--- src/rtl/adder4_sum_accumulator.sv ---
// rtl/adder4_sum_accumulator.sv - accumulates N 5-bit adder results into a wide total with sticky overflow
module adder4_sum_accumulator #(
    parameter int ACC_W = 8,
    parameter int CNT_W = 4
) (
    input  logic             clk,
    input  logic             rst,
    input  logic             clear,
    input  logic [3:0]       s_in,
    input  logic             c4_in,
    input  logic             in_valid,
    output logic             in_ready,
    input  logic [CNT_W-1:0] num_samples,
    output logic [ACC_W-1:0] acc_out,
    output logic             acc_ovf,
    output logic             out_valid,
    input  logic             out_ready,
    output logic             busy
);

    typedef enum logic [1:0] {
        IDLE  = 2'd0,
        ACCUM = 2'd1,
        DONE  = 2'd2
    } state_t;

    localparam logic [CNT_W-1:0] CNT_ONE = {{(CNT_W-1){1'b0}}, 1'b1};

    state_t           state;
    logic [CNT_W-1:0] cnt;
    logic [CNT_W-1:0] n_lat;
    logic [CNT_W-1:0] n_first;
    logic [CNT_W-1:0] cnt_next;
    logic [ACC_W:0]   sample;
    logic [ACC_W:0]   sum;
    logic             accept;

    // in_ready depends only on state and clear so no in_valid->in_ready loop exists
    assign in_ready = (state != DONE) && !clear;
    assign accept   = in_valid && in_ready;

    assign sample   = {{(ACC_W-4){1'b0}}, c4_in, s_in};
    assign sum      = {1'b0, acc_out} + sample;
    assign n_first  = (num_samples == '0) ? CNT_ONE : num_samples;
    assign cnt_next = cnt + CNT_ONE;

    always_ff @(posedge clk or posedge rst) begin
        if (rst) begin
            state     <= IDLE;
            acc_out   <= '0;
            acc_ovf   <= 1'b0;
            out_valid <= 1'b0;
            busy      <= 1'b0;
            cnt       <= '0;
            n_lat     <= '0;
        end else if (clear) begin
            state     <= IDLE;
            acc_out   <= '0;
            acc_ovf   <= 1'b0;
            out_valid <= 1'b0;
            busy      <= 1'b0;
            cnt       <= '0;
        end else begin
            case (state)
                IDLE: begin
                    if (accept) begin
                        acc_out <= sample[ACC_W-1:0];
                        acc_ovf <= 1'b0;
                        cnt     <= CNT_ONE;
                        n_lat   <= n_first;
                        if (n_first == CNT_ONE) begin
                            state     <= DONE;
                            out_valid <= 1'b1;
                        end else begin
                            state <= ACCUM;
                            busy  <= 1'b1;
                        end
                    end
                end
                ACCUM: begin
                    if (accept) begin
                        acc_out <= sum[ACC_W-1:0];
                        acc_ovf <= acc_ovf | sum[ACC_W];
                        cnt     <= cnt_next;
                        if (cnt_next == n_lat) begin
                            state     <= DONE;
                            out_valid <= 1'b1;
                            busy      <= 1'b0;
                        end
                    end
                end
                DONE: begin
                    // total stays on acc_out/acc_ovf after the handshake until the next frame starts
                    if (out_ready) begin
                        state     <= IDLE;
                        out_valid <= 1'b0;
                    end
                end
                default: begin
                    state     <= IDLE;
                    out_valid <= 1'b0;
                    busy      <= 1'b0;
                end
            endcase
        end
    end

endmodule

--- config.mk ---
export PLATFORM = ihp-sg13g2
export DESIGN_NAME = adder4_sum_accumulator
export DESIGN_NICKNAME = d
export VERILOG_FILES = /design/src/rtl/adder4_sum_accumulator.sv
export SDC_FILE = /design/constraint.sdc
export NUM_CORES = 1
export LEC_CHECK = 0
export ABC_AREA = 1
export BUFFER_PORTS_ARGS = -buffer_cell sg13g2_buf_2
export CAP_MARGIN = 10
export CELL_PAD_IN_SITES_DETAIL_PLACEMENT = 1
export CELL_PAD_IN_SITES_GLOBAL_PLACEMENT = 1
export CORE_UTILIZATION = 47
export CTS_BUF_LIST = sg13g2_buf_8
export DETAILED_ROUTE_END_ITERATION = 12
export GPL_ROUTABILITY_DRIVEN = 1
export GPL_TIMING_DRIVEN = 0
export PLACE_DENSITY = 0.95
export RECOVER_POWER = 50
export SYNTH_ARGS = -nofsm -noshare
export SYNTH_HDL_FRONTEND = slang
export SYNTH_SLANG_ARGS = --single-unit
--- constraint.sdc ---
create_clock -name clk -period 1.75 [get_ports clk]
set_input_delay 0.175 -clock clk [delete_from_list [all_inputs] [get_ports clk]]
set_output_delay 0.175 -clock clk [all_outputs]
set_load 0.02 [all_outputs]
======== Word level (Yosys, flattened, before mapping) ========
Index checks and enable logic that the tools add are counted.
word-level totals
  flip-flop bits (word level) ............. 21
  input bits .............................. 14
  output and inout bits ................... 12
  logic and storage cells ................. 67
operators by class
  add/subtract/negate cells ............... 2
  equal/unequal tests ..................... 12
  multiplexer cells ....................... 33
  bitwise gates (word level) .............. 2
  reduce and logical (&&, ||, !) cells .... 11
operators by type and width
  cell                 number
  $mux 8               3
  $ne 3x3->1 const B   6
  $mux 4               4
  $pmux 8 s2           1
  $mux 1               14
  $mux 2               6
  $reduce_and 5->1     2
  $add 8x5->9          1
  $pmux 4 s2           1
  $pmux 1 s3           2
  $pmux 2 s3           1
  $reduce_and 3->1     2
  $add 4x1->4 const B  1
  $eq 4x1->1 const B   1
  $eq 4x4->1           1
  $logic_not 4->1      1
  $ne 2x2->1 const B   2
  $reduce_and 4->1     1
  $reduce_bool 3->1    1
  $eq 2x1->1 const B   1
  $eq 2x2->1 const B   1
  $logic_and 1x1->1    2
  $logic_not 2->1      1
  $pmux 1 s2           1
  3 further kinds      3

======== Logic depth before layout (Yosys ltp) ========
Gate-level depths: netlist of the first run.
  depth in word-level cells ............... 7
  mapped depth ............................ 12
  mapped depth without buffers ............ 12

======== Least setup slack after synthesis of the first run ========
Ideal clock, no wire load.
  path type ............................... register to register
  from .................................... register acc_out[0]
  to ...................................... register acc_out[7]
  setup time .............................. 119 ps
  data arrival time ....................... 979 ps
  data required time ...................... 1,631 ps
  path slack .............................. 652 ps
  stages on the path, launching flop included .. 12
  path buffers ............................ 0
  clock period less this slack ............ 1,098 ps
  path through ............................ dfrbpq_1 > nand2_2 > o21ai_1 > nand2_1 > nand2_2 > nand2_2 > nand2_2 > nand2_2 > nand2_2 > nand3_1 > nand2b_2 > nor2b_2
between the ends
  word-level cells in the longest chain between the ends .. 4
RTL lines
  item                      RTL line  RTL
  start: declaration        14        output logic [ACC_W-1:0] acc_out,
  start signal: assignment  67        acc_out <= sample[ACC_W-1:0];
  start signal: assignment  82        acc_out <= sum[ACC_W-1:0];
  $add 8x5->9               43        assign sum = {1'b0, acc_out} + sample;
  $mux 8                    81        if (accept) begin
  $pmux 8 s2                64        case (state)
  $mux 8                    56        end else if (clear) begin
No other way between the ends. The select of a mux whose other input is x is not followed.
A chain may end at the register's enable or synchronous reset.

======== Worst setup path after layout of the first run ========
  from .................................... register cnt[0]
  to ...................................... register state[1]
between the ends
  word-level cells in the longest chain between the ends .. 4
RTL lines
  item                        RTL line  RTL
  start: declaration          30        logic [CNT_W-1:0] cnt;
  start signal: assignment    84        cnt <= cnt_next;
  $add 4x1->4                 45        assign cnt_next = cnt + CNT_ONE;
  $eq 4x4->1                  85        if (cnt_next == n_lat) begin
  $ne 3x3->1 (no line)        -
  $reduce_and 4->1 (no line)  -
  end signal: assignment      49        state <= IDLE;
  end signal: assignment      86        state <= DONE;
  end signal: assignment      95        state <= IDLE;
  end: declaration            29        state_t state;
No other way between the ends.

==> results of run 1 <==
## cells by family after synthesis
| group | count (synthesis) | share of synthesized area [%] |
|---|---|---|
| flops | 21 | 46.6 |
| mux | 2 | 1.64 |
| simple gates | 72 | 27.5 |
| compound gates | 24 | 10.2 |
| buf+inv | 22 | 5.51 |
| xor+xnor | 13 | 8.55 |
## per-layer routing
layer	vias up	routed length [um]	track usage, %
Metal1	584	-	-
Metal2	495	2600	17.9
Metal3	23	1790	8.86
Metal4	0	149	0.228
Metal5	-	0	0
## state kept, by name, indices dropped and copies added, names as in the netlist
signal     cells
cnt            4
out_valid      1
acc_out        8
acc_ovf        1
busy           1
state          2
n_lat          4
## worst max path at each step
stage,start,to,slack (ns),cells past startpoint
floorplan,acc_out[0]$_DFFE_PP0P_,acc_out[7]$_DFFE_PP0P_,0.65,11
global placement,s_in[0],acc_out[7]$_DFFE_PP0P_,0.63,12
detailed placement,s_in[0],acc_ovf$_DFFE_PP0P_,0.53,11
CTS,acc_out[0]$_DFFE_PP0P_,acc_ovf$_DFFE_PP0P_,0.53,10
global route,cnt[0]$_DFFE_PP0P_,state[1]$_DFFE_PP0P_,0.37,8
finish,cnt[0]$_DFFE_PP0P_,state[1]$_DFFE_PP0P_,0.53,7
## stage by stage
step                      instance area (sq um)  hold WS, ns  util (%)  power, mW  setup slack, ns
final                                      2590        0.212      59.0       1.67            0.533
after global routing                       2590        0.215      59.0       1.77            0.375
after CTS                                  2610        0.207      59.5       1.69            0.528
after detailed placement                   2470        0.282      56.4       1.34            0.529
after global placement                     2430        0.280      55.6       1.29            0.627
after floorplan                            2210        0.274         -       1.19            0.652
## placed cells by master, fill, tap and decap left out, drive strengths merged
cell type and count:
nand2b 7, xnor2 7, nor2b 4, nand4 1
o21ai 16, inv 25, dfrbpq 21, xor2 6
a21oi 6, nor3 5, nand2 32, and2 2
a21o 2, nor2 15, nand3 6, mux2 2
buf 35
## final cells by class
class | count | share of cell area [%]
clock inverters | 3 | 0.632
clock buffers | 5 | 4.56
inverters | 22 | 4.70
flip-flops and latches | 21 | 39.8
multi-input cells | 111 | 40.9
repair buffers | 30 | 9.40
## tightest hold or removal path: stages
cell and delay, ns:
buf_2 0.06, nand2_1 0.04, o21ai_1 0.04
## report_power, final
part	internal (mW)	switching, mW
clock network	0.216	0.131
logic	0.177	0.266
registers	0.819	0.0658
total	1.21	0.462
==> flow_summary.toml, run 1 <==
[timing]
setup_viol = 0
rsz0062_at_grt = "no"
max_slew_margin_pct = 88.0
fmax_ghz = 0.822
maxSlewViolCount = 0
drv_fanout = 0
tightest_slew_ns = 0.302
fin_crit_ns = 1.22
finalSetupTns_ns = 0
hold_violations = 0
fin_crit_sh_pct = 69.5
fin_skew_ns = 0.00201

[logic_synthesis]
netlist_top_cells_area = "dfrbpq_1 (47%), nand2_1 (8.5%), o21ai_1 (6.6%)"
synth_most_common_cell = "nand2_1"
post_synth.cell_area_avg_sq_um = 14.3
yosys_warnings = 1
synth_cell_types = 21
syn_inst = 154
ys_ff_latch = 21
synth_top_area_cell = "dfrbpq_1"
synth_area_sq_mm = 0.00221
synth_nets = 168
synth_ff_type = "dfrbpq_1"
ys_seq_area_share_pct = 46.6
yosys-top-cells-count = "nand2_1 (26), dfrbpq_1 (21), inv_1 (21), o21ai_1 (16), nor2_1 (14)"
yosysTopAreaCellShare_pct = 46.6

[layout]
regArea_sq_mm = 0.00103
multi_input_area_sq_mm = 0.00106
final_cells = 192
fin_nets = 205
area_delta_synth_final_pct = 17.1
drive_gt1_share_pct = 15.6
fillers = 336
diodes = 0

[place]
portBuffers = 25
place_inst = 184
gp_congestion = 0.484
dp_hpwl_um = 3740

[clock_tree]
cts_resized = 0
cts_buffer_depth = 2
tritoncts = "done"
clockRootBuffer = "buf_8"
clk_pin_slew_ns = 0.03
cts.sinks = 21
ctsHoldBuffers = 0
htree_levels = 2
cts_setup_buffers = 0
cts_buffers = 5
clkLatencyLatePin_ns = 0.14

[setup_path]
reg2reg_from = "cnt[0]$_DFFE_PP0P_"
cpPeakStageDelay_ns = 0.26
cp_cell_sequence = "nand3_1 -> xnor2_1 -> xnor2_1 -> a21o_1 -> and2_1 -> o21ai_1 -> nand2b_1"
worstPathRequired_ns = 1.77
cpMostUsedCell = "xnor2_1"
reg2regPathDepth = 7
crit_buf_inv = 0
cp_slowest_cell = "dfrbpq_1"
criticalPathCategory = "reg -> reg"
r2r_slack_ns = 0.53
timing.rr.end = "state[1]$_DFFE_PP0P_"
worst_setup_path_end_kind = "flop"
cp-start-kind = "flop"
cpLargestDelayFamily = "simple AND/OR/NAND/NOR gates"
critPathMaxFanout = 6
cp_data_arrival_time_ns = 1.24

[grt]
grt_first_pass_wirelength_um = 7550
track_usage_pct = 6.44
grt_max_degree = 9
overflow = 0
grt_pass1_vias = 1188
grt_antenna_before_repair = 0

[floorplanning]
die_w_um = 104
rows = 17
n_tap_cell = 0
dieArea_sq_mm = 0.0107
die_y_um = 104
initial_core_util_pct = 50.4
core_sq_mm = 0.00438
io_pins = 26

[drt]
routed_wl_um = 4540
drt_iter0_drc = 50
ant_nets = 0
wl_per_cell_um = 23.6
first_pass_iters = 4
routed_via_density = 5.74
vias = 1102
drc = 0

[job]
max_cap_viol_count = 0

[run_status]
status = "complete, no violations"

[hold_path]
min_from = "num_samples[1]"
worstHoldPathType = "in -> reg"
holdPathStages = 3
min_to = "n_lat[1]$_DFFE_PP0P_"

[power]
ir_worst_vdd_mv = 4.16
power_density_mw_per_mm2 = 648
p_leak_nw = 99.3
Power figures use the tool's default switching activity.
==> run 2, diff against run 1 <==
--- a/config.mk
+++ b/config.mk
@@ -10,12 +10,12 @@
 export CAP_MARGIN = 10
 export CELL_PAD_IN_SITES_DETAIL_PLACEMENT = 1
 export CELL_PAD_IN_SITES_GLOBAL_PLACEMENT = 1
-export CORE_UTILIZATION = 47
+export CORE_UTILIZATION = 44
 export CTS_BUF_LIST = sg13g2_buf_8
 export DETAILED_ROUTE_END_ITERATION = 12
 export GPL_ROUTABILITY_DRIVEN = 1
 export GPL_TIMING_DRIVEN = 0
-export PLACE_DENSITY = 0.95
+export PLACE_DENSITY = 0.92
 export RECOVER_POWER = 50
 export SYNTH_ARGS = -nofsm -noshare
 export SYNTH_HDL_FRONTEND = slang
==> constraint.sdc (replaced) <==
create_clock -name clk -period 1.17 [get_ports clk]
set_input_delay 0.117 -clock clk [delete_from_list [all_inputs] [get_ports clk]]
set_output_delay 0.117 -clock clk [all_outputs]
set_load 0.02 [all_outputs]
==> flow_summary.toml, run 2 (same netlist as run 1, synthesis figures left out) <==
[grt]
track_usage_pct = 6.09
overflow = 0
grt_pass1_vias = 1240
grt_antenna_before_repair = 0
grt_max_degree = 9
grt_first_pass_wirelength_um = 7360

[timing]
fin_hold_ws_ns = 0.149
fin_crit_ns = 1.18
maxSlewViolCount = 0
fin_crit_sh_pct = 101
fmax_ghz = 0.847
fin_skew_ns = 0.00150
rsz0062_at_grt = "yes"
setup_ws_ns = -0.0102
tightest_slew_ns = 0.290
hold_violations = 0
drv_fanout = 0
max_slew_margin_pct = 88.4
setup_viol = 2

[layout]
fin_nets = 215
final_util_pct = 55.9
final_cells = 202
largest_register = "acc_out"
diodes = 0
area_delta_synth_final_pct = 21.4
final_cell_mix = "inv_1 (24), buf_1 (24), nand2_1 (23), dfrbpq_1 (19)"
drive_gt1_share_pct = 19.3
largest_reg_flops = 8
top_regs = "acc_out (8), cnt (4), n_lat (4)"

[setup_path]
worstPathRequired_ns = 1.18
worst_setup_path_end_kind = "flop"
critPathMaxFanout = 6
cp_data_arrival_time_ns = 1.19
cp-start-kind = "flop"
reg2regPathDepth = 7
criticalPathCategory = "reg -> reg"

[drt]
drt_iter0_drc = 77
ant_nets = 0
wl_per_cell_um = 23.1
first_pass_iters = 4
routed_wl_um = 4660
vias = 1118
drc = 0
routed_via_density = 5.53

[floorplanning]
die_y_um = 106
n_tap_cell = 0
io_pins = 26
dieArea_sq_mm = 0.0112
rows = 18
die_w_um = 106
initial_core_util_pct = 46.0
core_sq_mm = 0.00480

[run_status]
status = "finished, violations left"
failed_checks = "setup timing"

[place]
place_inst = 184
place_ws_ns = -0.0143
dp_hpwl_um = 3580
gp_congestion = 0.490
portBuffers = 25

[clock_tree]
cts_buffer_depth = 2
cts.sinks = 21
cts_buffers = 5
clockRootBuffer = "buf_8"
tritoncts = "done"
clkLatencyLatePin_ns = 0.14
clk_pin_slew_ns = 0.03
htree_levels = 2

[hold_path]
holdPathStages = 3
worstHoldPathType = "in -> reg"

[power]
power_density_mw_per_mm2 = 942
ir_worst_vdd_mv = 6.59
p_leak_nw = 118

[job]
max_cap_viol_count = 0
[run 2: cell count changes in the layout (fill, tap and decap cells not counted)]
| cell | previous run | this run |
|---|---|---|
| and2_1 | 2 | 1 |
| and2_2 | 0 | 1 |
| buf_1 | 16 | 24 |
| buf_2 | 14 | 16 |
| dfrbpq_1 | 21 | 19 |
| dfrbpq_2 | 0 | 2 |
| nand2_1 | 26 | 23 |
| nand2_2 | 6 | 9 |
| nor2_1 | 14 | 13 |
| nor2_2 | 1 | 2 |
[run 2: final timing paths]
kind | start | end | slack [ns]
max in group asynchronous | rst | acc_out[2]$_DFFE_PP0P_ | 0.48
worst max-delay path | cnt[0]$_DFFE_PP0P_ | busy$_DFFE_PP0P_ | -0.01
worst max register to register | cnt[0]$_DFFE_PP0P_ | busy$_DFFE_PP0P_ | -0.01
worst min-delay path | num_samples[1] | n_lat[1]$_DFFE_PP0P_ | 0.15
min in group asynchronous | rst | acc_out[5]$_DFFE_PP0P_ | 0.39
worst min register to register | acc_ovf$_DFFE_PP0P_ | acc_ovf$_DFFE_PP0P_ | 0.30
[run 2: power breakdown]
group	switching (mW)	internal, mW	total, mW
sequential	0.0989	1.23	1.33
clock	0.193	0.323	0.515
combinational	0.401	0.283	0.684
[run 2: timing repair]
item / 4_1_cts / 5_1_grt
endpoints found under the setup margin: 5 / 8
setup buffers: 7 / 4
hold buffers: 0 / 0
resized for setup: 1 / 8
cloned: 0 / 0
pin swaps: 3 / 3
[run 2: through the flow]
step	total power, mW	instance area, sq um	setup TNS, ns
after CTS	2.53	2660	0
after detailed placement	2.01	2470	-0.0343
after floorplan	1.78	2210	0
after global routing	2.67	2680	-0.656
final	2.53	2680	-0.0183
after global placement	1.94	2430	0
[run 2: worst max-delay path, cell delays in order (launching register included)]
cell,delay (ns)
dfrbpq_2,0.21
nand3_1,0.16
xnor2_1,0.16
xnor2_1,0.12
a21o_1,0.15
buf_1,0.10
nand2_2,0.05
o21ai_1,0.09
[run 2: cell type report]
| type | count | area (sq um) |
|---|---|---|
| fill | 378 | 2120 |
| multi-input combinational | 111 | 1070 |
| sequential | 21 | 1030 |
| timing repair buffer | 40 | 319 |
| inverter | 22 | 122 |
| clock buffer | 5 | 118 |
| clock inverter | 3 | 16.3 |
[run 2: layer usage]
metal / track usage [%] / share of wire, % / vias up / routed length, um
Metal4: 0.132 / 2.7 / 0 / 128
Metal5: 0 / 0 / - / 0
Metal1: - / - / 597 / -
Metal2: 16.6 / 58 / 498 / 2690
Metal3: 8.64 / 39 / 23 / 1840
==> run 3, diff against run 2 <==
--- a/config.mk
+++ b/config.mk
@@ -17,6 +17,7 @@
 export GPL_TIMING_DRIVEN = 0
 export PLACE_DENSITY = 0.92
 export RECOVER_POWER = 50
+export SETUP_SLACK_MARGIN = 0.2
 export SYNTH_ARGS = -nofsm -noshare
 export SYNTH_HDL_FRONTEND = slang
 export SYNTH_SLANG_ARGS = --single-unit
==> flow_summary.toml, run 3 (same netlist as run 1, synthesis figures left out) <==
[timing]
maxSlewViolCount = 0
fin_skew_ns = 0.00340
fin_crit_ns = 1.32
finalSetupTns_ns = -0.537
max_slew_margin_pct = 89.4
hold_violations = 0
drv_fanout = 0
setup_ws_ns = -0.155
fin_crit_sh_pct = 113
rsz0062_at_grt = "yes"
setup_viol = 5
tightest_slew_ns = 0.265
fmax_ghz = 0.755

[setup_path]
cp_data_arrival_time_ns = 1.33
worstPathRequired_ns = 1.18
cp_slowest_cell = "dfrbpq_2"
worst_setup_path_end_kind = "flop"
reg2reg_from = "cnt[0]$_DFFE_PP0P_"
cp-start-kind = "flop"
criticalPathCategory = "reg -> reg"
cpMostUsedCell = "buf_1"
timing.rr.end = "cnt[1]$_DFFE_PP0P_"
r2r_slack_ns = -0.15
cpLargestDelayFamily = "buffers and inverters"
cp_cell_sequence = "xor2_1 -> buf_1 -> buf_1 -> buf_1 -> buf_1 -> buf_1 -> buf_1 -> buf_1 -> buf_1 -> buf_1 -> nand2_1 -> o21ai_1"
cpPeakStageDelay_ns = 0.20
crit_buf_inv = 9
reg2regPathDepth = 12
critPathMaxFanout = 5

[run_status]
status = "finished, violations left"
failed_checks = "setup timing"

[clock_tree]
clk_pin_slew_ns = 0.03
ctsHoldBuffers = 0
cts_buffers = 5
tritoncts = "done"
cts.sinks = 21
htree_levels = 2
clockRootBuffer = "buf_8"
clkLatencyLatePin_ns = 0.14
cts_buffer_depth = 2

[place]
gp_congestion = 0.472
dp_hpwl_um = 3650
portBuffers = 25
place_inst = 184

[layout]
final_cells = 223
fin_nets = 236
largest_reg_flops = 8
diodes = 0
final_common_cell = "buf_1"
final_cell_mix = "buf_1 (43), nand2_1 (24), inv_1 (23), buf_2 (17)"
top_regs = "acc_out (8), cnt (4), n_lat (4)"
largest_register = "acc_out"
final_util_pct = 60.0
drive_gt1_share_pct = 22.4
area_delta_synth_final_pct = 30.5

[floorplanning]
rows = 18
die_y_um = 106
dieArea_sq_mm = 0.0112
core_sq_mm = 0.00480
initial_core_util_pct = 46.0
io_pins = 26
die_w_um = 106
n_tap_cell = 0

[power]
ir_worst_vdd_mv = 6.77
p_leak_nw = 104
power.total_mw = 2.73
power_density_mw_per_mm2 = 949

[drt]
routed_wl_um = 5840
routed_via_density = 5.83
first_pass_iters = 4
drc = 0
drt_iter0_drc = 91
wl_metal4_um = 132
wl_metal3_um = 2080
wl_per_cell_um = 26.2
ant_nets = 0
vias = 1299
metal2_length_um = 3590

[grt]
grt_first_pass_wirelength_um = 7730
grt_pass1_vias = 1277
grt_max_degree = 9
overflow = 0
track_usage_pct = 6.29
grt_antenna_before_repair = 0

[hold_path]
worstHoldPathType = "in -> reg"
min_from = "num_samples[1]"
min_to = "n_lat[1]$_DFFE_PP0P_"
holdPathStages = 3

[job]
max_cap_viol_count = 0
==> run 3: per-stage QoR <==
step / hold slack, ns / setup slack (ns) / cell area (sq um)
finish: 0.165 / -0.155 / 2880
detailed placement: 0.292 / -0.0162 / 2480
CTS: 0.159 / 0.00889 / 2710
floorplan: 0.216 / 0.133 / 2220
global placement: 0.279 / 0.0984 / 2440
global route: 0.158 / -0.255 / 2880
==> run 3: layout make-up <==
type | count | area [sq um]
Sequential cell | 21 | 1040
Clock buffer | 5 | 118
Fill cell | 372 | 1920
Timing Repair Buffer | 61 | 481
Inverter | 22 | 123
Multi-Input combinational cell | 111 | 1100
Clock inverter | 3 | 16.3
==> run 3: power by group <==
| part | internal, mW | switching, mW | total, mW |
|---|---|---|---|
| Combinational | 0.378 | 0.503 | 0.880 |
| Clock | 0.323 | 0.199 | 0.522 |
| Sequential | 1.23 | 0.0997 | 1.33 |
==> run 3: repair_timing <==
action                     4_1_cts  5_1_grt
hold endpoints to repair         0        0
pin swaps                        7        8
setup endpoints to repair       15       21
resized for setup                5       11
setup buffers                   12       19
==> run 3: worst max path at each step <==
stage / cells past startpoint / to / slack [ns] / start
floorplan: 11 / acc_out[7]$_DFFE_PP0P_ / 0.13 / acc_out[0]$_DFFE_PP0P_
global placement: 7 / state[1]$_DFFE_PP0P_ / 0.1 / cnt[0]$_DFFE_PP0P_
detailed placement: 11 / acc_out[7]$_DFFE_PP0P_ / -0.02 / acc_out[0]$_DFFE_PP0P_
CTS: 7 / out_valid$_DFFE_PP0P_ / 0.009 / cnt[0]$_DFFE_PP0P_
global route: 12 / cnt[1]$_DFFE_PP0P_ / -0.26 / cnt[0]$_DFFE_PP0P_
finish: 12 / cnt[1]$_DFFE_PP0P_ / -0.15 / cnt[0]$_DFFE_PP0P_
==> run 3: worst min-delay path: cells and delay by family <==
family	cells	cell delay [ns]
buffers and inverters	1	0.06
AO/OA/AOI/OAI	1	0.05
AND/OR/NAND/NOR	1	0.04
==> run 3: metal layers <==
layer	share of wire [%]	track usage [%]	up-vias
Metal5	0.53	0	-
Metal4	2.3	0	3
Metal3	36	8.91	23
Metal2	61	17.3	634
Metal1	-	-	639
